`src/rtl/sdpram_fifo_ctrl_if.sv`:
```
// sdpram_fifo_ctrl_if: FIFO streams, status and RAM port signals of sdpram_fifo_ctrl
// hwm exists only when SDPRAM_FIFO_HWM_EN is defined
interface sdpram_fifo_ctrl_if #(parameter int ADDR_W = 10, parameter int DATA_W = 32);
  logic wr_valid, wr_ready, rd_valid, rd_ready, full, empty, ram_wena, ram_renb;
  logic [DATA_W-1:0] wr_data, rd_data, ram_dina, ram_doutb;
  logic [ADDR_W-1:0] ram_addra, ram_addrb;
  logic [ADDR_W:0] level;
`ifdef SDPRAM_FIFO_HWM_EN
  logic [ADDR_W:0] hwm;
`endif
  modport slave (
    input wr_valid, wr_data, rd_ready, ram_doutb,
    output wr_ready, rd_valid, rd_data, level, full, empty,
    output ram_wena, ram_addra, ram_dina, ram_renb, ram_addrb
`ifdef SDPRAM_FIFO_HWM_EN
    , output hwm
`endif
  );
  modport master (
    output wr_valid, wr_data, rd_ready, ram_doutb,
    input wr_ready, rd_valid, rd_data, level, full, empty,
    input ram_wena, ram_addra, ram_dina, ram_renb, ram_addrb
`ifdef SDPRAM_FIFO_HWM_EN
    , input hwm
`endif
  );
endinterface

```
`src/rtl/sdpram_fifo_ctrl.sv`:
```
// sdpram_fifo_ctrl: first-word-fall-through FIFO controller driving a 1-cycle-latency SDP RAM
// Define SDPRAM_FIFO_HWM_EN to add the hwm high-water-mark register and port.
module sdpram_fifo_ctrl #(
  parameter int ADDR_W = 10,
  parameter int DATA_W = 32
) (
  input logic clk,
  input logic rst,
  sdpram_fifo_ctrl_if.slave f
);
  localparam int LW = ADDR_W + 1;
  localparam int DEPTH = 2 ** ADDR_W;
  logic [ADDR_W-1:0] wptr_q, wptr_d, rptr_q, rptr_d;
  logic [ADDR_W:0] ram_cnt_q, ram_cnt_d, level_q, level_d;
  logic [1:0] obuf_cnt_q, obuf_cnt_d, cnt_p;
  logic inflight_q, inflight_d, full_q, full_d, empty_q, empty_d;
  logic [DATA_W-1:0] b0_q, b0_d, b1_q, b1_d;
  logic push, pop, issue;
`ifdef SDPRAM_FIFO_HWM_EN
  logic [ADDR_W:0] hwm_q, hwm_d;
`endif
  always_comb begin
    push = f.wr_valid && !full_q;
    pop = (obuf_cnt_q != 2'd0) && f.rd_ready;
    // keep buffered + in-flight words within the 2-entry output buffer
    issue = (ram_cnt_q != '0) && ((obuf_cnt_q + {1'b0, inflight_q} - {1'b0, pop}) < 2'd2);
    wptr_d = wptr_q + ADDR_W'(push);
    rptr_d = rptr_q + ADDR_W'(issue);
    ram_cnt_d = ram_cnt_q + LW'(push) - LW'(issue);
    level_d = level_q + LW'(push) - LW'(pop);
    full_d = level_d == LW'(DEPTH);
    empty_d = level_d == '0;
    inflight_d = issue;
    cnt_p = obuf_cnt_q - {1'b0, pop};
    b0_d = (inflight_q && cnt_p == 2'd0) ? f.ram_doutb : pop ? b1_q : b0_q;
    b1_d = (inflight_q && cnt_p == 2'd1) ? f.ram_doutb : b1_q;
    obuf_cnt_d = cnt_p + {1'b0, inflight_q};
`ifdef SDPRAM_FIFO_HWM_EN
    hwm_d = (level_q > hwm_q) ? level_q : hwm_q;
`endif
  end
  always_ff @(posedge clk or posedge rst)
    if (rst) begin
      wptr_q <= '0;
      rptr_q <= '0;
      ram_cnt_q <= '0;
      level_q <= '0;
      obuf_cnt_q <= '0;
      inflight_q <= 1'b0;
      full_q <= 1'b0;
      empty_q <= 1'b1;
      b0_q <= '0;
      b1_q <= '0;
`ifdef SDPRAM_FIFO_HWM_EN
      hwm_q <= '0;
`endif
    end else begin
      wptr_q <= wptr_d;
      rptr_q <= rptr_d;
      ram_cnt_q <= ram_cnt_d;
      level_q <= level_d;
      obuf_cnt_q <= obuf_cnt_d;
      inflight_q <= inflight_d;
      full_q <= full_d;
      empty_q <= empty_d;
      b0_q <= b0_d;
      b1_q <= b1_d;
`ifdef SDPRAM_FIFO_HWM_EN
      hwm_q <= hwm_d;
`endif
    end
  assign f.wr_ready = !full_q;
  assign f.rd_valid = obuf_cnt_q != 2'd0;
  assign f.rd_data = b0_q;
  assign f.level = level_q;
  assign f.full = full_q;
  assign f.empty = empty_q;
  assign f.ram_wena = push;
  assign f.ram_addra = wptr_q;
  assign f.ram_dina = f.wr_data;
  assign f.ram_renb = issue;
  assign f.ram_addrb = rptr_q;
`ifdef SDPRAM_FIFO_HWM_EN
  assign f.hwm = hwm_q;
`endif
endmodule

```
`src/flat_wrapper.sv`:
```
// flat-port wrapper written by rule: the top's interface ports become plain ports
module sdpram_fifo_ctrl_flat 
#(
  parameter int ADDR_W = 10,
  parameter int DATA_W = 32
)
  (clk, rst, f_wr_valid, f_wr_data, f_rd_ready, f_ram_doutb, f_wr_ready, f_rd_valid, f_rd_data, f_level, f_full, f_empty, f_ram_wena, f_ram_addra, f_ram_dina, f_ram_renb, f_ram_addrb);
  sdpram_fifo_ctrl_if #(.ADDR_W(ADDR_W), .DATA_W(DATA_W)) f_i ();
  input logic clk;
  input logic rst;
  input wire logic [$bits(f_i.wr_valid)-1:0] f_wr_valid;
  input wire logic [$bits(f_i.wr_data)-1:0] f_wr_data;
  input wire logic [$bits(f_i.rd_ready)-1:0] f_rd_ready;
  input wire logic [$bits(f_i.ram_doutb)-1:0] f_ram_doutb;
  output wire logic [$bits(f_i.wr_ready)-1:0] f_wr_ready;
  output wire logic [$bits(f_i.rd_valid)-1:0] f_rd_valid;
  output wire logic [$bits(f_i.rd_data)-1:0] f_rd_data;
  output wire logic [$bits(f_i.level)-1:0] f_level;
  output wire logic [$bits(f_i.full)-1:0] f_full;
  output wire logic [$bits(f_i.empty)-1:0] f_empty;
  output wire logic [$bits(f_i.ram_wena)-1:0] f_ram_wena;
  output wire logic [$bits(f_i.ram_addra)-1:0] f_ram_addra;
  output wire logic [$bits(f_i.ram_dina)-1:0] f_ram_dina;
  output wire logic [$bits(f_i.ram_renb)-1:0] f_ram_renb;
  output wire logic [$bits(f_i.ram_addrb)-1:0] f_ram_addrb;
  assign f_i.wr_valid = f_wr_valid;
  assign f_i.wr_data = f_wr_data;
  assign f_i.rd_ready = f_rd_ready;
  assign f_i.ram_doutb = f_ram_doutb;
  assign f_wr_ready = f_i.wr_ready;
  assign f_rd_valid = f_i.rd_valid;
  assign f_rd_data = f_i.rd_data;
  assign f_level = f_i.level;
  assign f_full = f_i.full;
  assign f_empty = f_i.empty;
  assign f_ram_wena = f_i.ram_wena;
  assign f_ram_addra = f_i.ram_addra;
  assign f_ram_dina = f_i.ram_dina;
  assign f_ram_renb = f_i.ram_renb;
  assign f_ram_addrb = f_i.ram_addrb;
  sdpram_fifo_ctrl #(.ADDR_W(ADDR_W), .DATA_W(DATA_W)) u_core (.clk(clk), .rst(rst), .f(f_i));
endmodule
```
`config.mk`:
```
export PLATFORM = ihp-sg13g2
export DESIGN_NAME = sdpram_fifo_ctrl_flat
export DESIGN_NICKNAME = d
export VERILOG_FILES = /design/src/rtl/sdpram_fifo_ctrl_if.sv /design/src/rtl/sdpram_fifo_ctrl.sv /design/src/flat_wrapper.sv
export SDC_FILE = /design/constraint.sdc
export NUM_CORES = 1
export LEC_CHECK = 0
export BUFFER_PORTS_ARGS = -buffer_cell sg13g2_buf_2
export CELL_PAD_IN_SITES_DETAIL_PLACEMENT = 1
export CELL_PAD_IN_SITES_GLOBAL_PLACEMENT = 1
export CORE_MARGIN = 18
export CORE_UTILIZATION = 46
export CTS_CLUSTER_DIAMETER = 30
export DETAILED_ROUTE_END_ITERATION = 10
export GPL_TIMING_DRIVEN = 1
export PLACE_DENSITY_LB_ADDON = 0.1
export SLEW_MARGIN = 15
export SYNTH_ARGS = -nofsm -noshare
export SYNTH_HDL_FRONTEND = slang
export SYNTH_SLANG_ARGS = --single-unit
```
`constraint.sdc`:
```
create_clock -name clk -period 5.76 [get_ports clk]
set_clock_uncertainty 0.1 [all_clocks]
set_input_delay 0.288 -clock clk [delete_from_list [all_inputs] [get_ports clk]]
set_output_delay 0.288 -clock clk [all_outputs]
set_load 0.1 [all_outputs]
```
# Yosys cells after proc, flatten, opt, wreduce, memory -nomap -nowiden
# Cells that the tools add are included.
# classes
addsub	10
n_lt_le_gt_ge	1
n_eq_ne	2
mux	2
n_reduce_logical	11
# ops
operator	n
two-way mux 32 bit	2
adder 11 x 1 -> 11 bit	2
subtractor 11 x 1 -> 11 bit	2
adder 10 x 1 -> 10 bit	2
== test 11 bit (second input constant)	1
logical NOT 11 bit	1
nonzero test 11 bit	1
logical AND 1 bit	5
adder 2 x 1 -> 2 bit	2
nonzero test 2 bit	2
subtractor 2 x 1 -> 2 bit	2
== test 2 x 1 -> 1 bit (second input constant)	1
logical NOT 2 bit	1
< comparator 2 bit (second input constant)	1
logical NOT 1 bit	1
# word_totals
register_bits	111
in_bits	68
output_inout_bits	101
elab_cells	36

# Logic depth before layout (Yosys ltp)
# Gate-level depths: netlist of the first run.
# depth
ltp_word	6
depth_mapped	9
mapped_depth_nobuf	6

# Worst setup path after synthesis of the first run
# Ideal clock, no wire load.
# synth_timing
path_kind	reg2reg
from	register u_core.full_q (netlist: u_core.f.full)
to	register u_core.full_q (netlist: u_core.f.full)
setup_time_ns	0.117
arrival_ns	1.641
required_time_ns	5.543
slack_ns	3.902
stages_incl_launch_ff	8
n_path_buf	2
synth_period_minus_slack_ns	1.858
cell_sequence	dfrbpq_1 -> nor2b_1 -> buf_1 -> buf_1 -> xor2_1 -> a22oi_1 -> a221oi_1 -> and2_1
# synth_between
elab_chain_cells	5
# synth_lines
item	line_no	text
from (decl)	sdpram_fifo_ctrl.sv:16	logic inflight_q, inflight_d, full_q, full_d, empty_q, empty_d;
from (signal assigned)	sdpram_fifo_ctrl.sv:64	full_q <= full_d;
logical NOT 1 bit	sdpram_fifo_ctrl.sv:23	push = f.wr_valid && !full_q;
logical AND 1 bit	sdpram_fifo_ctrl.sv:23	
net f_ram_wena	flat_wrapper.sv:21	output wire logic [$bits(f_i.ram_wena)-1:0] f_ram_wena;
adder 11 x 1 -> 11 bit	sdpram_fifo_ctrl.sv:30	level_d = level_q + LW'(push) - LW'(pop);
subtractor 11 x 1 -> 11 bit	sdpram_fifo_ctrl.sv:30	
== test 11 bit	sdpram_fifo_ctrl.sv:31	full_d = level_d == LW'(DEPTH);
net u_core.full_d	sdpram_fifo_ctrl.sv:16	
# The timed path passes the listed nets, and every way through them passes these cells.
# A chain may end at the register's enable or synchronous reset.

# Worst setup path in the final report of the first run
# layout_timing
from	register u_core.ram_cnt_q[4]
to	output f_ram_renb
# layout_between
elab_chain_cells	2
# layout_lines
item	line_no	text
from (decl)	sdpram_fifo_ctrl.sv:14	logic [ADDR_W:0] ram_cnt_q, ram_cnt_d, level_q, level_d;
from (signal assigned)	sdpram_fifo_ctrl.sv:60	ram_cnt_q <= ram_cnt_d;
nonzero test 11 bit	sdpram_fifo_ctrl.sv:26	issue = (ram_cnt_q != '0) && ((obuf_cnt_q + {1'b0, inflight_q} - {1'b0, pop}) < 2'd2);
logical AND 1 bit	sdpram_fifo_ctrl.sv:26	
to (decl)	flat_wrapper.sv:24	output wire logic [$bits(f_i.ram_renb)-1:0] f_ram_renb;
# Every way passes these cells.

==> flow_summary.ini, run 1 <==
[detailed_routing]
vias = 3368
postRouteAntennaNets = 0
wirelength_um = 17050
drc = 0
viasPerCell = 6.319
drtIter0Drc = 128
drt-wirelength-per-cell_um = 31.98
wl_metal4_um = 175
firstDrtPassIters = 4
wl_metal3_um = 7699
wl_metal2_um = 9171

[sta]
slew_viol_final = 0
setup_violations = 0
post-route-period-util_pct = 34.66
hold_viol_final = 0
slew_headroom_pct = 85.23
rsz0062_at_grt = no
setup_tns_ps = 0
fin_crit_ps = 1996
drv_fanout = 1
fmax_ghz = 0.5009
worst_pin_slew_ps = 370.2

[yosys]
synthXorXnorAreaFrac_pct = 6.957
synth_cells = 439
synth_comb_area_leader = multiplexers
yosysTopAreaCell = dfrbpq_1
syn-num-nets = 507
netlist_area_sq_um = 9598
synthFlopType = dfrbpq_1
seq_area_frac_synth_pct = 56.66
syn_area_per_cell_sq_um = 21.86
ys_warn_count = 1
ys_seq_elements = 111
yosysUniqueCellTypes = 29
yosysTopAreaCellShare_pct = 56.66
muxShareOfSynthArea_pct = 19.09
synthTopCellsByArea = dfrbpq_1 57%, mux2_1 19%, xnor2_1 5.0%, buf_1 4.0%, xor2_1 2.0%
synth-compound-area-share_pct = 2.491
synth-simple-area-share_pct = 9.282

[cts]
cts_tree = built
numCtsBuffers = 17
path_clk_slew_ps = 30
postCtsHoldBufs = 0
root_buffer = buf_8
cts.htree.levels = 4
cts_resized = 0
cts_sinks = 111
clock_latency_ps = 300
clockBufferDepth = 2
postCtsSetupBuffers = 0

[final_layout]
nNetsFinal = 602
final_common_cell = dfrbpq_1
fin_cells = 533
final_cell_mix = 111 x dfrbpq_1, 104 x buf_2, 101 x mux2_1
fin_util_pct = 54.86
n_antenna_cell = 0
drive_above_1_share_pct = 23.08
area_growth_pct = 15.12

[floorplanning]
die_y_um = 180.5
coreArea_sq_um = 20140
nWellTaps = 0
ios = 169
start_util_pct = 47.66
die_w_um = 180.5
num_rows = 37
die-area_sq_um = 32560

[place]
port_buffers = 104
placed_cells = 515
post-dp-hpwl_um = 13500
globalplace.congestion = 0.5148

[global_routing]
antenna_found_initial = 0
grtUsageTotal_pct = 7.207
grt_max_degree = 17
overflow = 0
grt_pass1_wl_um = 27010
grt_pass1_vias = 3854

[critical_path]
cp_data_required_time_ps = 5370
critPathLaunchType = flop
worstPathArrival_ps = 1610
cp_num_buf_inv = 1
worstPathMaxFanout = 7
crit_slowest_cell = a22oi_1
crit_path_end_kind = output pin
path_delay_family = simple AND/OR/NAND/NOR gates
critPathMaxStageDelay_ps = 290
path_cells = or4_1 > nor4_1 > a22oi_1 > buf_2
crit_path_start = u_core.ram_cnt_q[4]
critical_path_class = reg -> out
r2r-start = u_core.obuf_cnt_q[1]

[outcome]
status = complete, but fails checks
violations = fanout limit

[power]
ir_worst_vdd_v = 0.003268
p_per_area_nw_per_um2 = 349.7
power_leakage_uw = 0.6077

[flow_run]
maxCapViolCount = 0

[hold_path]
min_path_type = in -> reg
hold_path.startpoint = f_ram_doutb[25]
## kinds of logic after synthesis
| kind of cell | count (synthesis) |
|---|---|
| AOI/OAI and AO/OA | 22 |
| muxes | 101 |
| xor gates and xnor gates | 46 |
| DFF | 111 |
| buffers and inverters | 69 |
| and+or+nand+nor | 90 |
## worst reg2reg max path: stages, from the launching register on
cell	delay [ps]
dfrbpq_1	220
o21ai_1	330
buf_1	230
buf_1	240
buf_1	260
mux2_1	210
mux2_1	110
## synth_stat cells, types with 3 or more instances
master / count
dfrbpq_1: 111
mux2_1: 101
buf_1: 53
xnor2_1: 33
and2_1: 13
nand2_1: 13
xor2_1: 13
nor2_1: 12
a22oi_1: 10
inv_1: 8
nand3_1: 8
and4_1: 7
buf_2: 6
nor3_1: 6
and3_1: 5
nand2b_1: 5
nor2b_1: 5
nor4_1: 5
o21ai_1: 4
a21o_1: 3
a21oi_1: 3
nand3b_1: 3
## final timing paths
path / end / slack, ps / cells past startpoint
max in group asynchronous: u_core.f.ram_addra[7] / 4440 / 6
hold reg to reg: u_core.f.ram_addra[9] / 190 / 1
setup / recovery: f_ram_renb / 3760 / 4
min in group asynchronous: u_core.f.rd_data[7] / 320 / 3
hold / removal: u_core.f.rd_data[25] / 90 / 2
setup reg to reg: u_core.f.rd_data[2] / 3930 / 6
## layer usage
metal   up-vias  track usage, %  part of all wire (%)
Metal1     1755               -                     -
Metal2     1577           17.74                    54
Metal3       36           11.72                    45
Metal4        0         0.06833                   1.0
Metal5        -               0                     0
## sequential cells by signal, indices dropped and copies added (netlist names)
register,cells
u_core.obuf_cnt_q,2
u_core.f.rd_data,32
u_core.f.ram_addrb,10
u_core.f.level,11
u_core.f.empty,1
u_core.f.ram_addra,10
u_core.b1_q,32
u_core.inflight_q,1
u_core.ram_cnt_q,11
u_core.f.full,1
## layout make-up
class,instances,area [sq um]
Clock buffer,17,749.3
Clock inverter,1,5.443
Multi-Input combinational cell,259,3631
Fill cell,1188,9090
Sequential cell,111,5438
Timing Repair Buffer,137,1183
Inverter,8,43.55
## where the power goes
group | internal, uW | switching [uW] | total, uW
combinational | 522 | 991 | 1510
clock | 416 | 214 | 631
sequential | 1540 | 178 | 1720
## per-stage QoR
stage          total power [uW]  setup slack [ps]  hold WS, ps  instance area (sq um)
2_1_floorplan              3012              3259        161.0                   9598
3_3_place_gp               3228              3846        171.5                  10290
3_5_place_dp               3260              3815        181.0                  10290
4_1_cts                    3903              3717        68.07                  11050
5_1_grt                    4034              3607        57.63                  11050
6_report                   3864              3764        90.41                  11050
Note: power is estimated with default switching activity, not from simulation.
==> inputs of run 2 (changes only) <==
--- a/config.mk
+++ b/config.mk
@@ -5,11 +5,12 @@
 export SDC_FILE = /design/constraint.sdc
 export NUM_CORES = 1
 export LEC_CHECK = 0
+export ABC_AREA = 1
 export BUFFER_PORTS_ARGS = -buffer_cell sg13g2_buf_2
 export CELL_PAD_IN_SITES_DETAIL_PLACEMENT = 1
 export CELL_PAD_IN_SITES_GLOBAL_PLACEMENT = 1
 export CORE_MARGIN = 18
-export CORE_UTILIZATION = 46
+export CORE_UTILIZATION = 38
 export CTS_CLUSTER_DIAMETER = 30
 export DETAILED_ROUTE_END_ITERATION = 10
 export GPL_TIMING_DRIVEN = 1
==> constraint.sdc (replaced) <==
create_clock -name clk -period 1.7 [get_ports clk]
set_clock_uncertainty 0.1 [all_clocks]
set_input_delay 0.085 -clock clk [delete_from_list [all_inputs] [get_ports clk]]
set_output_delay 0.085 -clock clk [all_outputs]
set_load 0.1 [all_outputs]
==> run 2 against run 1 <==
Combinational power rose to 4.3 times the previous value. Clock power grew to 3.6 times the previous value. Count of clock-buffer cells in the layout is 14 higher. Non-clock buffer count rose by 90. The flow finishes with violations (fanout limit, setup timing).
==> flow_summary.ini, run 2 <==
[yosys]
synthFlopType = dfrbpq_1
yosysMostFrequentCell = dfrbpq_1
yosysUniqueCellTypes = 26
syn_area_per_cell_sq_um = 17.53
ys_warn_count = 1
netlist_area_sq_um = 9745
synthTopCellsByArea = dfrbpq_1 56%, nand2_1 6.9%, nand3_1 6.3%, mux2_1 6.0%, xnor2_1 4.8%
syn-num-nets = 624
seq_area_frac_synth_pct = 55.80
yosysTopAreaCellShare_pct = 55.80
synth_common_cells = 111 x dfrbpq_1, 93 x nand2_1, 68 x nand3_1
yosysTopAreaCell = dfrbpq_1
ys_seq_elements = 111
synth_cells = 556

[power]
p_per_area_nw_per_um2 = 1171
p_sw_share_pct = 38.87
ir_worst_vdd_v = 0.01240
comb_power_share_pct = 44.2
p_int_uw = 8934
power_switching_uw = 5681
totalPowerFinal_uw = 14620
power_frac_clock_pct = 15.5
pwr-share-seq_pct = 40.3
power_leakage_uw = 0.8284

[final_layout]
area_growth_pct = 28.10
final_cell_mix = 112 x buf_2, 105 x dfrbpq_1, 94 x buf_1
nNetsFinal = 819
fillers = 1673
postLayoutCellArea_sq_um = 12480
n_antenna_cell = 0
final_common_cell = buf_2
fin_util_pct = 49.19
drive_above_1_share_pct = 24.08

[detailed_routing]
postRouteAntennaNets = 0
drtIter0Drc = 169
vias = 4227
drt-wirelength-per-cell_um = 25.95
firstDrtPassIters = 4
drc = 0
wirelength_um = 19830
viasPerCell = 5.533

[global_routing]
antenna_found_initial = 0
grt_pass1_wl_um = 30660
grt_max_degree = 17
overflow = 0
grt_pass1_vias = 4665
grtUsageTotal_pct = 6.888

[critical_path]
critical_path_class = reg -> reg
critPathLaunchType = flop
cp_data_required_time_ps = 1770
r2r-start = u_core.obuf_cnt_q[0]
worstPathArrival_ps = 1770
worstPathMaxFanout = 4
crit_path_end_kind = flop
crit_path_start = u_core.obuf_cnt_q[0]

[cts]
cts.htree.levels = 4
cts_tree = built
path_clk_slew_ps = 30
numCtsBuffers = 17
clock_latency_ps = 300
clockBufferDepth = 2
cts_sinks = 111
root_buffer = buf_8

[sta]
setup_violations = 1
worst_pin_slew_ps = 258.6
fin_ws_ps = -0.5067
fin_hold_ws_ps = 66.44
slew_viol_final = 0
rsz0062_at_grt = yes
slew_headroom_pct = 89.69
post-route-period-util_pct = 100.0
fin_crit_ps = 1701
hold_viol_final = 0
drv_fanout = 1
fmax_ghz = 0.5881

[hold_path]
min_path_type = in -> reg
hold_path.startpoint = f_rd_ready

[floorplanning]
die_y_um = 196.1
start_util_pct = 38.40
num_rows = 42
die-area_sq_um = 38470
coreArea_sq_um = 25380
ios = 169
die_w_um = 196.1
nWellTaps = 0

[outcome]
violations = fanout limit, setup timing
status = complete, but fails checks

[place]
place_area_sq_um = 10840
post-dp-hpwl_um = 15140
globalplace.congestion = 0.4935
port_buffers = 104

[flow_run]
maxCapViolCount = 0
==> run 2: per-stage QoR <==
stage	setup slack, ps	TNS (ps)	cells
global route	-180.2	-1386	764
global placement	24.88	0	676
detailed placement	-22.74	-32.80	676
CTS	0.2912	0	750
floorplan	-141.5	-298.9	556
finish	-0.5067	-0.5067	764
==> run 2: timing repair <==
item                                    in CTS  in global routing
endpoints found under the setup margin       7                 22
gates resized for setup                      7                 14
cloned                                       0                  0
setup buffers                                8                 14
pin swaps                                    7                 10
hold endpoints to repair                    67                  0
hold buffers                                34                  0
==> run 2: cells by family (layout without fill, tap and decap cells) <==
| group | after synthesis | count (layout) | share of synthesized area (%) |
|---|---|---|---|
| mux | 32 | 32 | 5.958 |
| simple gates | 233 | 233 | 20.28 |
| compound gates | 25 | 25 | 2.474 |
| buf+inv | 96 | 304 | 6.703 |
| flops | 111 | 111 | 55.80 |
| xor+xnor | 59 | 59 | 8.788 |
==> run 2: path summary, 6_finish.rpt <==
check | cells after the start | endpoint | slack (ps)
max | 13 | u_core.f.full | -0.5
min | 5 | u_core.obuf_cnt_q[0] | 70
max reg2reg | 13 | u_core.f.full | -0.5
min reg2reg | 1 | u_core.f.ram_addrb[9] | 180
max in group asynchronous | 5 | u_core.ram_cnt_q[4] | 610
min in group asynchronous | 3 | u_core.f.ram_addra[6] | 320
==> run 2: cell type report <==
cell class / instances / area [sq um] / area share (%)
flip-flops and latches: 111 / 5449 / 43.65
multi-input cells: 349 / 3730 / 29.88
repair buffers: 227 / 2166 / 17.35
clock buffers: 31 / 851.0 / 6.817
inverters: 45 / 281.2 / 2.253
clock inverters: 1 / 5.443 / 0.04360
==> run 2: critical path, stage by stage (launching register included) <==
cell,delay [ps]
dfrbpq_2,210
nor2_2,50
nor2_2,110
xnor2_1,140
nand2_2,100
o21ai_1,150
nand3_1,120
nand2_2,60
nand3_1,90
nand2_2,70
xnor2_1,130
nand2_2,70
nor3_2,80
nor2b_1,100
==> run 2: per-layer routing <==
metal	up-vias	wire (um)	global-route usage [%]
Metal1	2258	-	-
Metal2	1937	11110	17.50
Metal3	29	8590	10.79
Metal4	3	111	0.03465
Metal5	-	21	0
==> run 2: power by group through the flow <==
stage	sequential, uW	clock, uW	combinational [uW]
finish	5890	2270	6460
floorplan	7970	0	2860
CTS	5910	2320	6390
detailed placement	5930	0	6250
global placement	5890	0	6170
global route	6000	2430	6980
==> inputs of run 3 (changes only) <==
--- a/config.mk
+++ b/config.mk
@@ -7,7 +7,7 @@
 export LEC_CHECK = 0
 export ABC_AREA = 1
 export BUFFER_PORTS_ARGS = -buffer_cell sg13g2_buf_2
-export CELL_PAD_IN_SITES_DETAIL_PLACEMENT = 1
+export CELL_PAD_IN_SITES_DETAIL_PLACEMENT = 0
 export CELL_PAD_IN_SITES_GLOBAL_PLACEMENT = 1
 export CORE_MARGIN = 18
 export CORE_UTILIZATION = 38
==> run 3 against run 2 <==
Hold slack better by 3.6 ps. First-iteration DRC count is 3.0% lower. Sequential share of layout area is 0.11 points higher. Sequential power hardly changed. Utilization is 0.14 points lower. Global-route usage is 0.39 points lower. Routed wire length is 6.6% lower. Critical path type unchanged. Flip-flop and latch count stayed put. The flow finishes with violations (fanout limit).
==> flow_summary.ini, run 3 (synthesis gave the netlist of run 2 again) <==
[sta]
worst_pin_slew_ps = 447.2
rsz0062_at_grt = yes
post-route-period-util_pct = 99.85
setup_tns_ps = 0
fin_hold_ws_ps = 70.08
slew_viol_final = 0
setup_violations = 0
fmax_ghz = 0.5891
slew_headroom_pct = 82.16
hold_viol_final = 0
drv_fanout = 1
fin_crit_ps = 1697

[place]
post-dp-hpwl_um = 13930
globalplace.congestion = 0.4935
placed_cells = 676
place_area_sq_um = 10840
port_buffers = 104

[critical_path]
path_delay_family = simple AND/OR/NAND/NOR gates
path_depth = 14
cp_data_required_time_ps = 1780
path_cells = nor2_2 > nor2_2 > xnor2_1 > nand2_2 > o21ai_1 > nand3_1 > nand2_2 > nand3_1 > nand2_2 > nand3_1 > nand2b_1 > nand2_1 > xnor2_1 > nand2_1
worstPathArrival_ps = 1780
crit_path_end_kind = flop
cp_num_buf_inv = 0
reg2reg_to = u_core.f.empty
critPathMaxStageDelay_ps = 210
worstPathMaxFanout = 4
crit_slowest_cell = dfrbpq_2
r2r-start = u_core.obuf_cnt_q[0]
reg2reg_setup_slack_ps = 3
reg2reg_depth = 14
critPathLaunchType = flop
critical_path_class = reg -> reg

[global_routing]
grt_pass1_wl_um = 28840
overflow = 0
grtUsageTotal_pct = 6.497
grt_pass1_vias = 4499
antenna_found_initial = 0
grt_max_degree = 17

[cts]
numCtsBuffers = 17
cts.htree.levels = 4
cts_tree = built
cts_sinks = 111
clock_latency_ps = 300
path_clk_slew_ps = 30
root_buffer = buf_8
clockBufferDepth = 2

[detailed_routing]
drtIter0Drc = 164
viasPerCell = 5.420
drc = 0
wirelength_um = 18520
vias = 4125
firstDrtPassIters = 4
drt-wirelength-per-cell_um = 24.34
postRouteAntennaNets = 0

[hold_path]
holdPathStages = 0
hold_path.startpoint = f_wr_data[11]
min_path_type = in -> out
min_to = f_ram_dina[11]

[flow_run]
maxCapViolCount = 0

[floorplanning]
die_w_um = 196.1
coreArea_sq_um = 25380
die-area_sq_um = 38470
nWellTaps = 0
ios = 169
num_rows = 42
die_y_um = 196.1
start_util_pct = 38.40

[final_layout]
n_antenna_cell = 0
fillers = 1454
nNetsFinal = 816
final_cell_mix = 112 x buf_2, 106 x dfrbpq_1, 91 x buf_1
drive_above_1_share_pct = 23.39
area_growth_pct = 27.72
fin_cells = 761
final_common_cell = buf_2
postLayoutCellArea_sq_um = 12450

[outcome]
violations = fanout limit
status = complete, but fails checks

[power]
power_leakage_uw = 0.8946
ir_worst_vdd_v = 0.02015
p_per_area_nw_per_um2 = 1163
-- run 3: worst reg2reg max path: cells and delay by family (launching register included) --
| family | cells | stage delay [ps] |
|---|---|---|
| AO/OA/AOI/OAI | 1 | 150 |
| XOR/XNOR | 2 | 290 |
| flip-flops | 1 | 210 |
| AND/OR/NAND/NOR | 11 | 850 |
-- run 3: routing by layer --
| metal | wire [um] | track usage, % |
|---|---|---|
| Metal4 | 107 | 0.03465 |
| Metal5 | 0 | 0 |
| Metal2 | 10230 | 16.08 |
| Metal3 | 8185 | 10.50 |
-- run 3: what timing repair did --
item                                    in CTS  in global routing
endpoints found under the setup margin       1                 20
setup buffers                                1                 17
endpoints found under the hold margin       68                  0
resized for setup                            0                 16
hold buffers                                35                  0
pin swaps                                    2                 11
-- run 3: how the worst max path moves through the flow --
stage                          from               endpoint  slack (ps)
5_1_grt        u_core.obuf_cnt_q[0]          u_core.f.full        -140
2_1_floorplan  u_core.obuf_cnt_q[0]  u_core.f.ram_addrb[9]        -140
3_5_place_dp   u_core.obuf_cnt_q[0]          u_core.f.full         -10
3_3_place_gp   u_core.obuf_cnt_q[0]          u_core.f.full          20
6_report       u_core.obuf_cnt_q[0]         u_core.f.empty           3
4_1_cts        u_core.obuf_cnt_q[0]          u_core.f.full          -4
-- run 3: cell type report --
class                           count  area (sq um)  area share [%]
Clock buffer                       31         851.0           6.837
Multi-Input combinational cell    349          3716           29.85
Inverter                           45         281.2           2.259
Sequential cell                   111          5447           43.76
Clock inverter                      1         5.443         0.04373
Timing Repair Buffer              224          2146           17.24
-- run 3: report_power, final --
group / switching, uW / total [uW] / internal (uW)
Combinational: 4300 / 6340 / 2040
Clock: 763 / 2270 / 1500
Sequential: 516 / 5860 / 5350
Total: 5580 / 14500 / 8890
-- run 3: per-stage QoR --
stage | utilization, % | setup WS (ps) | total power (uW)
detailed placement | 42.70 | -14.22 | 12080
floorplan | - | -141.5 | 10830
global route | 49.05 | -139.1 | 15230
finish | 49.05 | 2.617 | 14470
CTS | 48.36 | -3.967 | 14490
global placement | 42.70 | 24.88 | 12060
